The PDK used here is IHP SG13G2 with a modified .lib file: the timing, capacitance and power values were changed, while the .lef, .gds and wire RC files are unchanged. All results below are for the modified .lib, and differ from what the original PDK gives.

--- src/rtl/button_event.sv ---
// Button event classifier: turns a debounced button level into press/release
// pulses and classifies each press sequence as short, long or double.
// The release pulse port is named `released` because `release` is a reserved
// word in SystemVerilog.
module button_event #(
  parameter int unsigned WIDTH       = 16,
  parameter int unsigned LONG_CYCLES = 50000,
  parameter int unsigned GAP_CYCLES  = 20000
) (
  input  logic clk,
  input  logic rst,
  input  logic in,
  output logic press,
  output logic released,
  output logic short_press,
  output logic long_press,
  output logic double_press
);

  typedef enum logic [2:0] {
    StLockout,
    StIdle,
    StPressed,
    StWaitSecond,
    StSecondPressed,
    StLongHeld
  } state_e;

  localparam logic [WIDTH-1:0] LongLast = WIDTH'(LONG_CYCLES - 1);
  localparam logic [WIDTH-1:0] GapLast  = WIDTH'(GAP_CYCLES - 1);
  localparam logic [WIDTH-1:0] CountOne = WIDTH'(1);

  state_e           state_q;
  logic [WIDTH-1:0] count_q;
  logic             in_q;
  // in_q holds its reset value for the first edge after reset; LOCKOUT must
  // not treat that forced 0 as a genuine release.
  logic             in_valid_q;

  // Register the button level; the FSM only ever looks at in_q.
  always_ff @(posedge clk or posedge rst) begin
    if (rst) begin
      in_q       <= 1'b0;
      in_valid_q <= 1'b0;
    end else begin
      in_q       <= in;
      in_valid_q <= 1'b1;
    end
  end

  // Classification FSM with registered one-cycle output pulses.
  always_ff @(posedge clk or posedge rst) begin
    if (rst) begin
      state_q      <= StLockout;
      count_q      <= '0;
      press        <= 1'b0;
      released     <= 1'b0;
      short_press  <= 1'b0;
      long_press   <= 1'b0;
      double_press <= 1'b0;
    end else begin
      press        <= 1'b0;
      released     <= 1'b0;
      short_press  <= 1'b0;
      long_press   <= 1'b0;
      double_press <= 1'b0;
      unique case (state_q)
        StLockout: begin
          if (in_valid_q && !in_q) begin
            state_q <= StIdle;
          end
        end
        StIdle: begin
          if (in_q) begin
            state_q <= StPressed;
            press   <= 1'b1;
            count_q <= '0;
          end
        end
        StPressed: begin
          if (!in_q) begin
            state_q  <= StWaitSecond;
            released <= 1'b1;
            count_q  <= '0;
          end else if (count_q == LongLast) begin
            state_q    <= StLongHeld;
            long_press <= 1'b1;
          end else begin
            count_q <= count_q + CountOne;
          end
        end
        StWaitSecond: begin
          // A press on the final gap cycle still counts as the second press.
          if (in_q) begin
            state_q <= StSecondPressed;
            press   <= 1'b1;
            count_q <= '0;
          end else if (count_q == GapLast) begin
            state_q     <= StIdle;
            short_press <= 1'b1;
            count_q     <= '0;
          end else begin
            count_q <= count_q + CountOne;
          end
        end
        StSecondPressed: begin
          if (!in_q) begin
            state_q      <= StIdle;
            released     <= 1'b1;
            double_press <= 1'b1;
            count_q      <= '0;
          end else if (count_q == LongLast) begin
            state_q    <= StLongHeld;
            long_press <= 1'b1;
          end else begin
            count_q <= count_q + CountOne;
          end
        end
        StLongHeld: begin
          if (!in_q) begin
            state_q  <= StIdle;
            released <= 1'b1;
            count_q  <= '0;
          end
        end
        default: begin
          state_q <= StLockout;
          count_q <= '0;
        end
      endcase
    end
  end

endmodule

--- config.mk ---
export PLATFORM = ihp-sg13g2
export DESIGN_NAME = button_event
export DESIGN_NICKNAME = d
export VERILOG_FILES = /design/src/rtl/button_event.sv
export SDC_FILE = /design/constraint.sdc
export NUM_CORES = 1
export LEC_CHECK = 0
export BUFFER_PORTS_ARGS = -buffer_cell sg13g2_buf_4
export CAP_MARGIN = 20
export CORE_MARGIN = 35
export CORE_UTILIZATION = 60
export CTS_CLUSTER_DIAMETER = 50
export DETAILED_ROUTE_END_ITERATION = 8
export GPL_TIMING_DRIVEN = 0
export LIB_FILES = /design/modified/sg13g2_stdcell_typ_1p20V_25C.lib
export PLACE_DENSITY = 0.86
export SLEW_MARGIN = 30
export SYNTH_ARGS = -nofsm -noshare
export SYNTH_HDL_FRONTEND = slang
export SYNTH_SLANG_ARGS = --single-unit
--- constraint.sdc ---
create_clock -name clk -period 2.75 [get_ports clk]
set_clock_uncertainty 0.1 [all_clocks]
set_input_delay 0.55 -clock clk [delete_from_list [all_inputs] [get_ports clk]]
set_output_delay 0.55 -clock clk [all_outputs]
set_load 0.005 [all_outputs]
--- ihp-sg13g2_excerpts/config.mk ---
# From ihp-sg13g2/config.mk (excerpt)
# A value set with ?= is a default, which the design's own settings replace.
export DONT_USE_CELLS += \
sg13g2_lgcp_1 \
sg13g2_sighold \
sg13g2_slgcp_1 \
sg13g2_dfrbp_2
export IO_PLACER_V ?= Metal2
export IO_PLACER_H ?= Metal3
export CORE_MARGIN ?= 17.5
export PLACE_DENSITY ?= 0.65
export MIN_ROUTING_LAYER    ?= Metal2
export MAX_ROUTING_LAYER    ?= Metal5
--- ihp-sg13g2_excerpts/tech.lef ---
# From ihp-sg13g2/lef/sg13g2_tech.lef (excerpt)
LAYER Metal1
  TYPE ROUTING ;
  DIRECTION HORIZONTAL ;
  PITCH 0.42 ;
  WIDTH 0.16 ;
END Metal1
LAYER Metal2
  TYPE ROUTING ;
  DIRECTION VERTICAL ;
  PITCH 0.48 ;
  WIDTH 0.20 ;
END Metal2
LAYER Metal3
  TYPE ROUTING ;
  DIRECTION HORIZONTAL ;
  PITCH 0.42 ;
  WIDTH 0.20 ;
END Metal3
LAYER Metal4
  TYPE ROUTING ;
  DIRECTION VERTICAL ;
  PITCH 0.48 ;
  WIDTH 0.20 ;
END Metal4
LAYER Metal5
  TYPE ROUTING ;
  DIRECTION HORIZONTAL ;
  PITCH 0.42 ;
  WIDTH 0.20 ;
END Metal5
# From ihp-sg13g2/lef/sg13g2_stdcell.lef (excerpt)
SITE CoreSite
  CLASS CORE ;
  SIZE 0.48 BY 3.78 ;
END CoreSite
--- ihp-sg13g2_excerpts/setRC.tcl ---
# From ihp-sg13g2/setRC.tcl (excerpt)
# Resistance in kohm and capacitance in pF, per um of wire. Final timing uses extracted values instead.
set_layer_rc -layer Metal2 -resistance 2.53519E-03 -capacitance 1.69121E-04
set_layer_rc -layer Metal3 -resistance 1.54329E-03 -capacitance 1.82832E-04
set_layer_rc -layer Metal4 -resistance 6.31424E-04 -capacitance 1.66454E-04
set_layer_rc -layer Metal5 -resistance 6.84051E-04 -capacitance 8.57431E-05
set_wire_rc -signal -resistance 2.07259E-03 -capacitance 1.73072E-04
set_wire_rc -clock -resistance 2.48603E-03 -capacitance 1.44812E-04
--- ihp-sg13g2_excerpts/modified/cells.lib ---
/* modified .lib (not the original values) */
/* An excerpt, not the whole library; the values are the modified ones that the flow read. It holds,
   for a selection of cell families, the type with the most total area after synthesis of the first
   run. It also covers part of the worst setup path after layout of the first run. Some of that
   path's arcs have their delay table, with only the index points near the path's slews and loads.
   Of an arc's conditions, only those that set its delay on the path are kept. The other tables are
   samples, cut to their first index points. Everything else is left out. */
/* /design/modified/sg13g2_stdcell_typ_1p20V_25C.lib (modified) */
library (sg13g2_stdcell_typ_1p20V_25C) {
  delay_model : table_lookup;
  capacitive_load_unit (1,pf);
  leakage_power_unit : "1pW";
  time_unit : "1ns";
  voltage_unit : "1V";
  nom_voltage : 1.2;
  power_lut_template (POWER_7x7ds1) {
    variable_1 : input_transition_time;
    variable_2 : total_output_net_capacitance;
  }
  lu_table_template (TIMING_DELAY_7x7ds1) {
    variable_1 : input_net_transition;
    variable_2 : total_output_net_capacitance;
  }
  power_lut_template (passive_POWER_7x1ds1) {
    variable_1 : input_transition_time;
  }
  cell (sg13g2_a21o_2) {
    area : 14.5152;
    pin (X) {
      direction : "output";
      function : "((A1*A2)+B1)";
      timing () {
        related_pin : "A2";
        timing_sense : positive_unate;
        timing_type : combinational;
        when : "!B1";
        cell_fall (TIMING_DELAY_7x7ds1) {
          index_1 ("0.0186, 0.0966, 0.174");
          index_2 ("0.001, 0.0468");
          values ( \
            "0.169676, 0.274172", \
            "0.212956, 0.317531", \
            "0.245596, 0.351921" \
          );
        }
      }
    }
    pin (A1) {
      direction : "input";
      capacitance : 0.00211607;
    }
    pin (A2) {
      direction : "input";
      capacitance : 0.00211144;
    }
    pin (B1) {
      direction : "input";
      capacitance : 0.00200643;
    }
  }
  cell (sg13g2_a21oi_1) {
    area : 9.072;
    cell_leakage_power : 188.887;
    pin (Y) {
      direction : "output";
      function : "!((A1*A2)+B1)";
    }
    pin (A1) {
      direction : "input";
      capacitance : 0.00220016;
    }
    pin (A2) {
      direction : "input";
      capacitance : 0.00222613;
    }
    pin (B1) {
      direction : "input";
      capacitance : 0.00210115;
    }
  }
  cell (sg13g2_a21oi_2) {
    area : 14.5152;
    pin (Y) {
      direction : "output";
      function : "!((A1*A2)+B1)";
      timing () {
        related_pin : "A2";
        timing_sense : negative_unate;
        timing_type : combinational;
        cell_rise (TIMING_DELAY_7x7ds1) {
          index_1 ("0.0186, 0.0966");
          index_2 ("0.001, 0.0468, 0.078");
          values ( \
            "0.0688438, 0.250726, 0.372672", \
            "0.106041, 0.295456, 0.417573" \
          );
        }
      }
    }
    pin (A1) {
      direction : "input";
      capacitance : 0.00424352;
    }
    pin (A2) {
      direction : "input";
      capacitance : 0.0044386;
    }
    pin (B1) {
      direction : "input";
      capacitance : 0.00411728;
    }
  }
  cell (sg13g2_and4_1) {
    area : 14.5152;
    cell_leakage_power : 265.841;
    pin (X) {
      direction : "output";
      function : "(A*B*C*D)";
      timing () {
        related_pin : "A";
        timing_sense : positive_unate;
        timing_type : combinational;
        cell_rise (TIMING_DELAY_7x7ds1) {
          index_1 ("0.0186, 0.0966, 0.174");
          index_2 ("0.001, 0.0234");
          values ( \
            "0.109232, 0.188784", \
            "0.138106, 0.218316", \
            "0.161688, 0.242779" \
          );
        }
      }
    }
    pin (A) {
      direction : "input";
      capacitance : 0.00199061;
    }
    pin (B) {
      direction : "input";
      capacitance : 0.00209646;
    }
    pin (C) {
      direction : "input";
      capacitance : 0.0020926;
    }
    pin (D) {
      direction : "input";
      capacitance : 0.00209929;
    }
  }
  cell (sg13g2_buf_8) {
    area : 23.5872;
    cell_leakage_power : 942.058;
    pin (X) {
      direction : "output";
      function : "A";
      timing () {
        related_pin : "A";
        timing_sense : positive_unate;
        timing_type : combinational;
        cell_rise (TIMING_DELAY_7x7ds1) {
          index_1 ("0.174, 0.3294, 0.6408");
          index_2 ("0.001, 0.1872, 0.312");
          values ( \
            "0.134835, 0.221452, 0.271183", \
            "0.175382, 0.267087, 0.316416", \
            "0.231288, 0.333887, 0.382414" \
          );
        }
        cell_fall (TIMING_DELAY_7x7ds1) {
          index_1 ("0.0186, 0.0966, 0.174");
          index_2 ("0.001, 0.1872, 0.312");
          values ( \
            "0.0718665, 0.146586, 0.187304", \
            "0.114226, 0.190324, 0.231111", \
            "0.142428, 0.220994, 0.261798" \
          );
        }
      }
    }
    pin (A) {
      direction : "input";
      capacitance : 0.0077092;
    }
  }
  cell (sg13g2_dfrbpq_1) {
    area : 48.9888;
    cell_leakage_power : 607.514;
    pin (Q) {
      direction : "output";
      function : "IQ";
      timing () {
        related_pin : "CLK";
        timing_sense : non_unate;
        timing_type : rising_edge;
        cell_fall (TIMING_DELAY_7x7ds1) {
          index_1 ("0.0186, 0.0966, 0.174");
          index_2 ("0.001, 0.0234, 0.039");
          values ( \
            "0.214456, 0.290674, 0.338786", \
            "0.266733, 0.343126, 0.391428", \
            "0.301876, 0.378229, 0.426478" \
          );
        }
      }
    }
    pin (CLK) {
      direction : "input";
      capacitance : 0.00279738;
      internal_power () {
        rise_power (passive_POWER_7x1ds1) {
          index_1 ("0.0186, 0.0966");
          values ( \
            "0.0210994, 0.0203616" \
          );
        }
      }
    }
    pin (D) {
      direction : "input";
      capacitance : 0.00143382;
    }
    pin (RESET_B) {
      direction : "input";
      capacitance : 0.00513753;
    }
    ff (IQ,IQN) {
      clear : "RESET_B'";
      clocked_on : "CLK";
      next_state : "D";
    }
  }
  cell (sg13g2_inv_1) {
    area : 5.4432;
    cell_leakage_power : 55.4428;
    pin (Y) {
      direction : "output";
      function : "!(A)";
      timing () {
        related_pin : "A";
        timing_sense : negative_unate;
        timing_type : combinational;
        cell_rise (TIMING_DELAY_7x7ds1) {
          index_1 ("0.0186, 0.0966");
          index_2 ("0.001, 0.0234, 0.039");
          values ( \
            "0.024472, 0.101027, 0.152483", \
            "0.0474017, 0.151581, 0.205087" \
          );
        }
      }
    }
    pin (A) {
      direction : "input";
      capacitance : 0.00226529;
    }
  }
  cell (sg13g2_nand4_1) {
    area : 10.8864;
    cell_leakage_power : 156.588;
    pin (Y) {
      direction : "output";
      function : "!(A*B*C*D)";
      timing () {
        related_pin : "A";
        timing_sense : negative_unate;
        timing_type : combinational;
        cell_rise (TIMING_DELAY_7x7ds1) {
          index_1 ("0.0186, 0.0966");
          index_2 ("0.001, 0.0234");
          values ( \
            "0.0299798, 0.0998276", \
            "0.0577778, 0.147398" \
          );
        }
      }
    }
    pin (A) {
      direction : "input";
      capacitance : 0.00235424;
    }
    pin (B) {
      direction : "input";
      capacitance : 0.00246848;
    }
    pin (C) {
      direction : "input";
      capacitance : 0.00248384;
    }
    pin (D) {
      direction : "input";
      capacitance : 0.00245946;
    }
  }
  cell (sg13g2_nor2_1) {
    area : 7.2576;
    cell_leakage_power : 136.824;
    pin (Y) {
      direction : "output";
      function : "!(A+B)";
      timing () {
        related_pin : "B";
        timing_sense : negative_unate;
        timing_type : combinational;
        cell_rise (TIMING_DELAY_7x7ds1) {
          index_1 ("0.0186, 0.0966");
          index_2 ("0.001, 0.0234");
          values ( \
            "0.0311905, 0.147738", \
            "0.0513201, 0.178805" \
          );
        }
      }
      internal_power () {
        related_pin : "B";
        rise_power (POWER_7x7ds1) {
          index_1 ("0.0186, 0.0966");
          index_2 ("0.001, 0.0234");
          values ( \
            "0.00315613, 0.00374646", \
            "0.00303827, 0.00338857" \
          );
        }
      }
    }
    pin (A) {
      direction : "input";
      capacitance : 0.00319271;
    }
    pin (B) {
      direction : "input";
      capacitance : 0.00306501;
    }
  }
  cell (sg13g2_o21ai_1) {
    area : 9.072;
    cell_leakage_power : 140.57;
    pin (Y) {
      direction : "output";
      function : "!((A1+A2)*B1)";
      timing () {
        related_pin : "A1";
        timing_sense : negative_unate;
        timing_type : combinational;
        cell_rise (TIMING_DELAY_7x7ds1) {
          index_1 ("0.0186, 0.0966");
          index_2 ("0.001, 0.0234, 0.039");
          values ( \
            "0.0675099, 0.225863, 0.334294", \
            "0.0963018, 0.258592, 0.367309" \
          );
        }
      }
    }
    pin (A1) {
      direction : "input";
      capacitance : 0.00306811;
    }
    pin (A2) {
      direction : "input";
      capacitance : 0.00303995;
    }
    pin (B1) {
      direction : "input";
      capacitance : 0.00292076;
    }
  }
  cell (sg13g2_or2_1) {
    area : 9.072;
    cell_leakage_power : 210.258;
    pin (X) {
      direction : "output";
      function : "(A+B)";
      timing () {
        related_pin : "A";
        timing_sense : positive_unate;
        timing_type : combinational;
        cell_rise (TIMING_DELAY_7x7ds1) {
          index_1 ("0.0186, 0.0966");
          index_2 ("0.001, 0.0234, 0.039");
          values ( \
            "0.0512937, 0.11133, 0.150854", \
            "0.0851127, 0.145625, 0.185198" \
          );
        }
      }
    }
    pin (A) {
      direction : "input";
      capacitance : 0.00251812;
    }
    pin (B) {
      direction : "input";
      capacitance : 0.00234306;
    }
  }
  cell (sg13g2_tiehi) {
    area : 7.2576;
    cell_leakage_power : 52.2595;
    pin (L_HI) {
      direction : "output";
      function : "1";
    }
  }
  cell (sg13g2_xnor2_1) {
    area : 14.5152;
    cell_leakage_power : 239.563;
    pin (Y) {
      direction : "output";
      function : "!(A^B)";
      timing () {
        related_pin : "B";
        timing_sense : positive_unate;
        timing_type : combinational;
        when : "A";
        cell_fall (TIMING_DELAY_7x7ds1) {
          index_1 ("0.0186, 0.0966");
          index_2 ("0.001, 0.0234, 0.039");
          values ( \
            "0.0776951, 0.176245, 0.244957", \
            "0.112275, 0.213431, 0.28238" \
          );
        }
      }
      internal_power () {
        related_pin : "B";
        rise_power (POWER_7x7ds1) {
          index_1 ("0.0186, 0.0966, 0.174");
          index_2 ("0.001, 0.0234, 0.039");
          values ( \
            "0.00811375, 0.00808003, 0.00789595", \
            "0.00776982, 0.00793062, 0.00789155", \
            "0.00777551, 0.00794484, 0.00788875" \
          );
        }
      }
    }
    pin (A) {
      direction : "input";
      capacitance : 0.00444121;
    }
    pin (B) {
      direction : "input";
      capacitance : 0.00401976;
    }
  }
}
Results with the modified .lib:
# ---- After elaboration in Yosys (flattened, before gate mapping)
# Cells that the tools add are included.
dict set report totals {
  register_bits 26
  input_bits 3
  output_inout_bits 5
  wordCells 58
}
dict set report op_classes {
  n_addsub 1
  eq_ne 12
  mux 27
  n_bitwise 1
  n_reduce_logical 8
}
# op count
set ops {}
lappend ops {{16-bit 2-to-1 mux} 6}
lappend ops {{16-bit one-hot mux with 5 select lines} 1}
lappend ops {{3-bit 2-to-1 mux} 8}
lappend ops {{3-bit one-hot mux with 6 select lines} 1}
lappend ops {{16-bit by 1-bit adder with 16-bit output (second input constant)} 1}
lappend ops {{16-bit by 15-bit equality test with 1-bit output (second input constant)} 1}
lappend ops {{16-bit equality test (second input constant)} 1}
lappend ops {{1-bit 2-to-1 mux} 11}
lappend ops {{4-bit AND reduction} 2}
lappend ops {{3-bit by 2-bit equality test with 1-bit output (second input constant)} 2}
lappend ops {{3-bit equality test (second input constant)} 2}
lappend ops {{2-bit != test (second input constant)} 3}
lappend ops {{3-bit != test (second input constant)} 2}
lappend ops {{2-bit OR reduction} 2}
lappend ops {{3-bit by 1-bit equality test with 1-bit output (second input constant)} 1}
lappend ops {{3-bit zero test} 1}
lappend ops {{3-bit OR reduction} 1}
lappend ops {{1-bit logical AND} 1}
lappend ops {{1-bit zero test} 1}
lappend ops {{1-bit NOT} 1}

# ---- Logic depth before layout (Yosys ltp)
# Gate-level depths: netlist of the first run.
dict set report depth {
  ltp_word 4
  depth_mapped 8
  ltp_nobuf 6
}

# ---- Worst setup path before layout of the first run
# Ideal clock, no wire load.
dict set report synth_timing {
  kind {register -> register}
  startpoint {reg state_q[0]}
  endpoint {reg count_q[11]}
  setup_ns 0.170
  t_arrival_ns 1.078
  required_time_ns 2.480
  path_slack_ns 1.402
  stages_incl_launch_ff 7
  path_buffers 1
  synth_period_minus_slack_ns 1.348
  path_cell_list {dfrbpq_1 -> a21o_2 -> a21oi_2 -> buf_8 -> nor4_1 -> xnor2_1 -> nor2_1}
}
dict set report synth_via {
  elab_chain_cells 4
  word_cells_on_any_way 13
  cone_classes {eq/ne (8); mux (1); bitwise (1); reduce/logical (3)}
}
# item line_no
set synth_lines {}
lappend synth_lines {{start, declared} 33} ;# state_e state_q;
lappend synth_lines {{start signal, assigned} 54} ;# state_q <= StLockout;
lappend synth_lines {{start signal, assigned} 70} ;# state_q <= StIdle;
lappend synth_lines {{start signal, assigned} 75} ;# state_q <= StPressed;
lappend synth_lines {{3-bit equality test / 3-bit by 2-bit equality test with 1-bit output (equally long branches)} 67} ;# unique case (state_q)
lappend synth_lines {{2-bit OR reduction (no line)} n/a}
lappend synth_lines {{3-bit != test (no line)} n/a}
lappend synth_lines {{4-bit AND reduction (no line)} n/a}
lappend synth_lines {{end signal, assigned} 89} ;# count_q <= count_q + CountOne;
lappend synth_lines {{end signal, assigned} 103} ;# count_q <= count_q + CountOne;
lappend synth_lines {{end signal, assigned} 116} ;# count_q <= count_q + CountOne;
lappend synth_lines {{end, declared} 34} ;# logic [WIDTH-1:0] count_q;
# Several ways; a longest one is shown, not always the timed one.
# A chain may end at the register's enable or synchronous reset.

# ---- Final worst setup path of the first run
dict set report layout_timing {
  startpoint {reg in_q}
  endpoint {reg count_q[11]}
}
dict set report layout_via {
  elab_chain_cells 2
  word_cells_on_any_way 7
  cone_classes {eq/ne (3); mux (3); reduce/logical (1)}
}
# item line_no
set layout_lines {}
lappend layout_lines {{start, declared} 35} ;# logic in_q;
lappend layout_lines {{start signal, assigned} 46} ;# in_q <= in;
lappend layout_lines {{16-bit 2-to-1 mux (tied with other cells)} 94} ;# if (in_q) begin
lappend layout_lines {{16-bit one-hot mux with 5 select lines / 4-bit AND reduction (equally long branches)} n/a}
# Several ways; a longest one is shown, not always the timed one.

# ---- The excerpt's cells in the synthesized netlist of the first run
# lib_cell count area_um2
set synth_cell_usage {}
lappend synth_cell_usage {dfrbpq_1 26 1273.7}
lappend synth_cell_usage {xnor2_1 11 159.7}
lappend synth_cell_usage {nor2_1 21 152.4}
lappend synth_cell_usage {nand4_1 7 76.2}
lappend synth_cell_usage {a21oi_1 6 54.4}
lappend synth_cell_usage {inv_1 10 54.4}
lappend synth_cell_usage {o21ai_1 6 54.4}
lappend synth_cell_usage {buf_8 2 47.2}
lappend synth_cell_usage {a21oi_2 3 43.5}
lappend synth_cell_usage {and4_1 2 29.0}
lappend synth_cell_usage {or2_1 2 18.1}
lappend synth_cell_usage {a21o_2 1 14.5}
lappend synth_cell_usage {tiehi 1 7.3}
lappend synth_cell_usage {{types not in the excerpt (16)} 49 488.1}
lappend synth_cell_usage {{all cells} 147 2473.0}

# ---- Worst setup path after layout of the first run, arc by arc
# Loads are pin plus wire capacitance. Wire resistance can move a delay away from a plain table lookup.
dict set report layout_path_start {
  kind {register -> register}
  launch_clk_at_ns 0.2283
}
# lib_cell pins edge_in_out wire_delay_in_ns input_transition_ns load_pF arc_delay_ns t_out_ns
set layout_path_arcs {}
lappend layout_path_arcs {dfrbpq_1 CLK->Q rise->fall 0.0000 0.0849 0.0087 0.2852 0.5134}
lappend layout_path_arcs {buf_8 A->X fall->fall 0.0001 0.0495 0.0065 0.0908 0.6044}
lappend layout_path_arcs {buf_1 A->X fall->fall 0.0000 0.0220 0.0317 0.1457 0.7501}
lappend layout_path_arcs {a21o_2 A2->X fall->fall 0.0002 0.1181 0.0128 0.2491 0.9994}
lappend layout_path_arcs {a21oi_2 A2->Y fall->rise 0.0002 0.0603 0.0408 0.2501 1.2497}
lappend layout_path_arcs {buf_8 A->X rise->rise 0.0005 0.2663 0.0143 0.1653 1.4155}
lappend layout_path_arcs {buf_1 A->X rise->rise 0.0000 0.0372 0.0386 0.1887 1.6042}
lappend layout_path_arcs {nor4_1 A->Y rise->fall 0.0004 0.1852 0.0046 0.0891 1.6937}
lappend layout_path_arcs {xnor2_1 B->Y fall->fall 0.0000 0.0578 0.0044 0.1101 1.8038}
lappend layout_path_arcs {nor2_1 B->Y fall->rise 0.0000 0.0575 0.0056 0.0661 1.8699}
dict set report layout_capture {
  t_arrival_ns 1.8700
  required_time_ns 2.7150
  path_slack_ns 0.8451
}

Results with the modified .lib:
==> key figures, run 1 <==
STA
  • Min Tclk post-route: 1.90 ns
  • Slew @ Worst Pin: 0.266 ns
  • Fin crit share: 69.3%
  • Count of pins over their slew limit: 0
  • Slew HR: 89.4%
  • Final setup fails: 0
  • Unrepaired setup endpoints after global routing: false
  • Setup TNS Final: 0 ns
  • Max Freq: 525 MHz
  • Final Hold Vio Count: 0
  • Worst setup margin: 0.845 ns
  • Pins over their fanout limit: 0

Synthesis
  • Post-synthesis sequential area ratio: 51.5%
  • Most area-consuming cells after synthesis: dfrbpq_1, xnor2_1, nor2_1, nor4_1, nand4_1
  • Synth Register Bits: 26
  • Post-Syn Nets: 150
  • Synth Warn #: 1
  • Synthesized area: 2470 um2
  • Synth cell types: 29
  • Top cell type's share of synthesized area: 51.5%
  • Ys flop type: dfrbpq_1
  • Cell count after synthesis: 147
  • Post-synthesis average cell area: 16.8 um2
  • Post-synth top area cell: dfrbpq_1

Clock network
  • Root Buffer Master: buf_2
  • Setup Fix Bufs, Post-CTS: 0
  • Clock Path Buffers: 2
  • H-Tree Depth: 2
  • TritonCTS Buffers: 5
  • Clock transition at path regs: 0.08 ns
  • Post-CTS Resized: 0
  • TritonCTS clock tree: built
  • Clock latency on the worst-skew pair: 0.23 ns
  • Hold_buf cts: 0
  • Clock sink total: 26

Global route
  • First-pass GRT wire length: 6.44 mm
  • Total gr overflow: 0
  • Initial antenna violation count: 0
  • GR Util Metal3: 4.46%
  • Metal2 GRT Util: 8.42%
  • Vias in the first global route: 1100
  • All-Layer GR Usage: 3.11%
  • Metal4 Use GR: 0%
  • Largest net degree at the start of global routing: 9
  • Most used routing layer: Metal2

Floorplan
  • Die H: 134 um
  • # IOs: 8
  • Die Width: 134 um
  • Initial Util: 64.1%
  • Total die area: 18000 um2
  • # Taps: 0
  • Core area: 3860 um2
  • Rows: 16

Route
  • DRC: 0
  • DRT antenna net count: 0
  • Via count: 1121
  • Final WL: 3.95 mm
  • Wire length on Metal4: 144 um
  • DRT Pass-1 Iters: 4
  • Initial DRC Count: 103
  • DR WL/cell: 23.2 um
  • WL Metal2: 2.17 mm
  • WL Metal3: 1.61 mm
  • Via density: 6.59

Power
  • Total power: 1.54 mW
  • Pwr/cell area: 567 nW/um2
  • VDD IR max: 0.00376 V
  • Lkg Pwr: 92.3 nW

Critical path
  • CP required: 2.72 ns
  • Startpoint Class: register
  • CP max stage cell: dfrbpq_1
  • Worst-path maximum fanout: 8
  • Critical path class: reg -> reg
  • Worst Path Buf+Inv: 4
  • CP cell instances: buf_8 -> buf_1 -> a21o_2 -> a21oi_2 -> buf_8 -> buf_1 -> nor4_1 -> xnor2_1 -> nor2_1
  • Crit-path max cell delay: 0.29 ns
  • Delay-heaviest family, CP: buffers and inverters
  • CP Data Arrival Time: 1.87 ns
  • Crit. End Element: register

Placed design
  • RePlAce Congestion: 0.497
  • Post-Place Worst Slack: 0.890 ns
  • Port Buffers: 7
  • DP HPWL: 3.08 mm

Cells and area
  • Most common cell after layout, fill and taps aside: dfrbpq_1
  • Area delta synth->final: 9.76%
  • Share of layout cells above drive strength 1: 13.5%
  • Core Util, Final: 70.3%
  • Antenna cells: 0
  • Nets: 173
  • Most frequent cells in the layout: dfrbpq_1, nor2_1, xnor2_1

Flow run
  • Max cap viols: 0

Hold path
  • Worst hold path class: reg -> reg

Run status
  • Outcome: completed
[through the flow]
stage          cells  hold slack (ns)  cell area [um2]
2_1_floorplan    147            0.274             2470
3_3_place_gp     154            0.309             2570
3_5_place_dp     163            0.244             2640
4_1_cts          170            0.276             2710
5_1_grt          170            0.276             2710
6_report         170            0.270             2710
[cell type report]
cell class	instances	area (um2)
multi-input cells	105	1070
plain buffers	4	63.5
clock buffers	7	74.4
fillers	176	1150
inverters	11	61.7
flip-flops and latches	26	1270
repair buffers	16	167
tie cells	1	7.26
[metal layers]
metal   vias to the layer above  part of all wire [%]
Metal5                        -                  0.53
Metal4                        2                   3.6
Metal3                       28                    41
Metal2                      515                    55
Metal1                      576                     -
[flip-flops by register name, summed over array words and instances, names as in the netlist]
| register | flops |
|---|---|
| long_press | 1 |
| double_press | 1 |
| count_q | 16 |
| in_q | 1 |
| short_press | 1 |
| state_q | 3 |
| press | 1 |
| released | 1 |
| in_valid_q | 1 |
[report_power, final]
part | total, mW | switching [mW] | internal (mW)
registers | 1.10 | 0.0224 | 1.08
clock network | 0.151 | 0.0750 | 0.0755
logic | 0.289 | 0.143 | 0.146
total | 1.54 | 0.241 | 1.30
[cells by family (layout without fill, tap and decap cells)]
logic type      after synthesis  in the layout  synth area share (%)
compound gates               21             21                  9.54
xor+xnor                     11             11                  6.46
buf+inv                      15             38                  5.06
flops                        26             26                  51.5
other cells                   1              1                 0.293
simple gates                 73             73                  27.1
[synth_stat cells, types with 2 or more instances]
cell	count
a21oi_2	3
o21ai_1	6
or2_1	2
nand3_1	5
nand2_1	7
nor4_1	9
inv_1	10
xnor2_1	11
and3_1	2
a221oi_1	3
nand4_1	7
buf_8	2
a21o_1	2
a21oi_1	6
nand3b_1	2
and4_1	2
nor2_1	21
nand2b_1	7
dfrbpq_1	26
nor3_1	5
[path summary, 6_finish.rpt]
path | startpoint | endpoint | slack [ns] | depth (start not counted)
max | in_q | count_q[11] | 0.85 | 9
min | state_q[0] | double_press | 0.27 | 1
max reg2reg | in_q | count_q[11] | 0.85 | 9
min reg2reg | state_q[0] | double_press | 0.27 | 1
max in group asynchronous | rst | short_press | 1.56 | 4
min in group asynchronous | rst | count_q[15] | 0.80 | 4
Power figures use the tool's default switching activity.
==> run 2, diff against run 1 <==
ABC_AREA = 1   (was not set)
CORE_UTILIZATION = 59   (was 60)
PLACE_DENSITY = 0.85   (was 0.86)
clock period = 2 ns   (was 2.75 ns; I/O delays follow)
Results with the modified .lib:
==> run 2 against run 1 <==
Effect of this change:
- wire length up 3.3%
- critical path type unchanged
- core utilization down 0.59 points
- die area is 2.5% higher
==> key figures, run 2 <==
Synthesis
  • Post-synthesis average cell area: 14.8 um2
  • Synth Warn #: 1
  • Count leader, synth: nor2_1
  • Post-synth top area cell: dfrbpq_1
  • Ys flop type: dfrbpq_1
  • Synth cell types: 21
  • Post-Syn Nets: 176
  • Cell count after synthesis: 173
  • Post-synthesis sequential area ratio: 49.8%
  • Most frequent cells after synthesis: nor2_1, dfrbpq_1, nand2_1, nor3_1, inv_1
  • Most area-consuming cells after synthesis: dfrbpq_1, nor2_1, nor3_1, nand2_1, nor3_2
  • Synthesized area: 2560 um2
  • Top cell type's share of synthesized area: 49.8%
  • Synth Register Bits: 26

STA
  • Count of pins over their slew limit: 0
  • Final Hold Vio Count: 0
  • Max Freq: 655 MHz
  • Slew @ Worst Pin: 0.269 ns
  • Worst hold slack: 0.152 ns
  • Unrepaired setup endpoints after global routing: false
  • Min Tclk post-route: 1.53 ns
  • Pins over their fanout limit: 0
  • Final setup fails: 0
  • Worst setup margin: 0.473 ns
  • Fin crit share: 76.4%
  • Slew HR: 89.3%
  • Setup TNS Final: 0 ns

Critical path
  • CP required: 1.98 ns
  • Critical path class: reg -> reg
  • Startpoint Class: register
  • CP Data Arrival Time: 1.51 ns
  • Crit. End Element: register
  • Worst-path maximum fanout: 8

Floorplan
  • # Taps: 0
  • Die Width: 136 um
  • Initial Util: 64.4%
  • # IOs: 8
  • Core area: 3980 um2
  • Total die area: 18500 um2
  • Rows: 16
  • Die H: 136 um

Cells and area
  • Largest registers: count_q x16, state_q x3
  • Most common cell after layout, fill and taps aside: nor2_1
  • Area delta synth->final: 8.29%
  • Antenna cells: 0
  • Top reg by flops: count_q
  • Most frequent cells in the layout: nor2_1, dfrbpq_1, nand2_1
  • Nets: 195
  • Max reg flops: 16
  • Share of layout cells above drive strength 1: 25.5%

Route
  • Wire length on Metal4: 68 um
  • DRC: 0
  • Via density: 6.25
  • Initial DRC Count: 113
  • DR WL/cell: 21.2 um
  • WL Metal3: 1.90 mm
  • DRT Pass-1 Iters: 4
  • Via count: 1200
  • Final WL: 4.08 mm
  • DRT antenna net count: 0
  • WL Metal2: 2.11 mm

Global route
  • First-pass GRT wire length: 6.85 mm
  • All-Layer GR Usage: 3.22%
  • Largest net degree at the start of global routing: 9
  • Initial antenna violation count: 0
  • Total gr overflow: 0
  • Vias in the first global route: 1214

Power
  • Clk pwr share: 9.4%
  • Pwr/cell area: 792 nW/um2
  • Pint: 1.79 mW
  • Seq pwr share: 70.3%
  • VDD IR max: 0.00778 V
  • Switch Pwr: 401 uW
  • Sw Share: 18.3%
  • Combinational Power Share: 20.2%
  • Lkg Pwr: 94.7 nW

Clock network
  • Hold_buf cts: 0
  • Setup Fix Bufs, Post-CTS: 0
  • Post-CTS Resized: 0
  • TritonCTS Buffers: 5
  • Root Buffer Master: buf_2
  • TritonCTS clock tree: built
  • Clock sink total: 26
  • Clock transition at path regs: 0.08 ns
  • Clock latency on the worst-skew pair: 0.24 ns
  • H-Tree Depth: 2
  • Clock Path Buffers: 2

Placed design
  • DP HPWL: 3.25 mm
  • Post-Place Worst Slack: 0.509 ns
  • Port Buffers: 7
  • RePlAce Congestion: 0.492

Run status
  • Outcome: completed

Hold path
  • Worst hold path class: in -> reg

Flow run
  • Max cap viols: 0
==> run 2: changes by cell type after synthesis, moves of 8 or more <==
cell     change
nor3_1      +10
xnor2_1     -10
nand2_1     +11
nand2_2      +9
nor4_1       -8
==> run 2: power by group through the flow <==
stage	combinational (mW)	clock [mW]	sequential, mW
floorplan	0.333	0	1.56
global placement	0.420	0	1.57
detailed placement	0.440	0	1.57
CTS	0.441	0.210	1.54
global route	0.489	0.229	1.54
finish	0.444	0.207	1.54
==> run 2: cell type report <==
| cell class | count | area, um2 |
|---|---|---|
| flip-flops and latches | 26 | 1270 |
| repair buffers | 12 | 138 |
| fillers | 190 | 1200 |
| inverters | 25 | 167 |
| clock buffers | 7 | 74.4 |
| multi-input cells | 121 | 1110 |
| tie cells | 1 | 7.26 |
==> run 2: worst paths after layout <==
kind / startpoint / end / slack (ns) / cells past startpoint
setup / recovery: state_q[1] / count_q[6] / 0.47 / 8
hold reg to reg: count_q[9] / count_q[9] / 0.31 / 2
min in group asynchronous: rst / count_q[11] / 0.68 / 4
max in group asynchronous: rst / count_q[10] / 0.97 / 4
hold / removal: in / in_q / 0.15 / 1
setup reg to reg: state_q[1] / count_q[6] / 0.47 / 8
==> run 2: cell families after synthesis <==
kind of cell | count (synthesis) | synth area share (%)
other | 1 | 0.283
and+or+nand+nor | 105 | 37.5
xor gates and xnor gates | 1 | 0.567
buffers and inverters | 25 | 6.52
DFF | 26 | 49.8
AOI/OAI and AO/OA | 15 | 5.38
==> run 2: routing by layer <==
layer	up-vias	part of all wire [%]	global-route usage, %
Metal1	613	-	-
Metal4	0	1.7	0
Metal2	568	52	7.82
Metal3	19	46	5.32
Metal5	-	0	0
==> run 2: critical path, cell delays in order, from the launching register on <==
cell	delay, ns
dfrbpq_1	0.39
inv_4	0.07
nand4_1	0.08
nand3_1	0.20
nor2_2	0.19
inv_4	0.09
nor3_2	0.11
o21ai_1	0.08
nor2b_1	0.05
==> run 2: metrics by stage <==
stage / area (um2) / utilization, % / power [mW] / std cells
4_1_cts: 2770 / 69.7 / 2.19 / 192
5_1_grt: 2770 / 69.7 / 2.26 / 192
3_3_place_gp: 2660 / 66.9 / 1.99 / 180
3_5_place_dp: 2700 / 67.8 / 2.01 / 185
2_1_floorplan: 2560 / - / 1.90 / 173
6_report: 2770 / 69.7 / 2.19 / 192
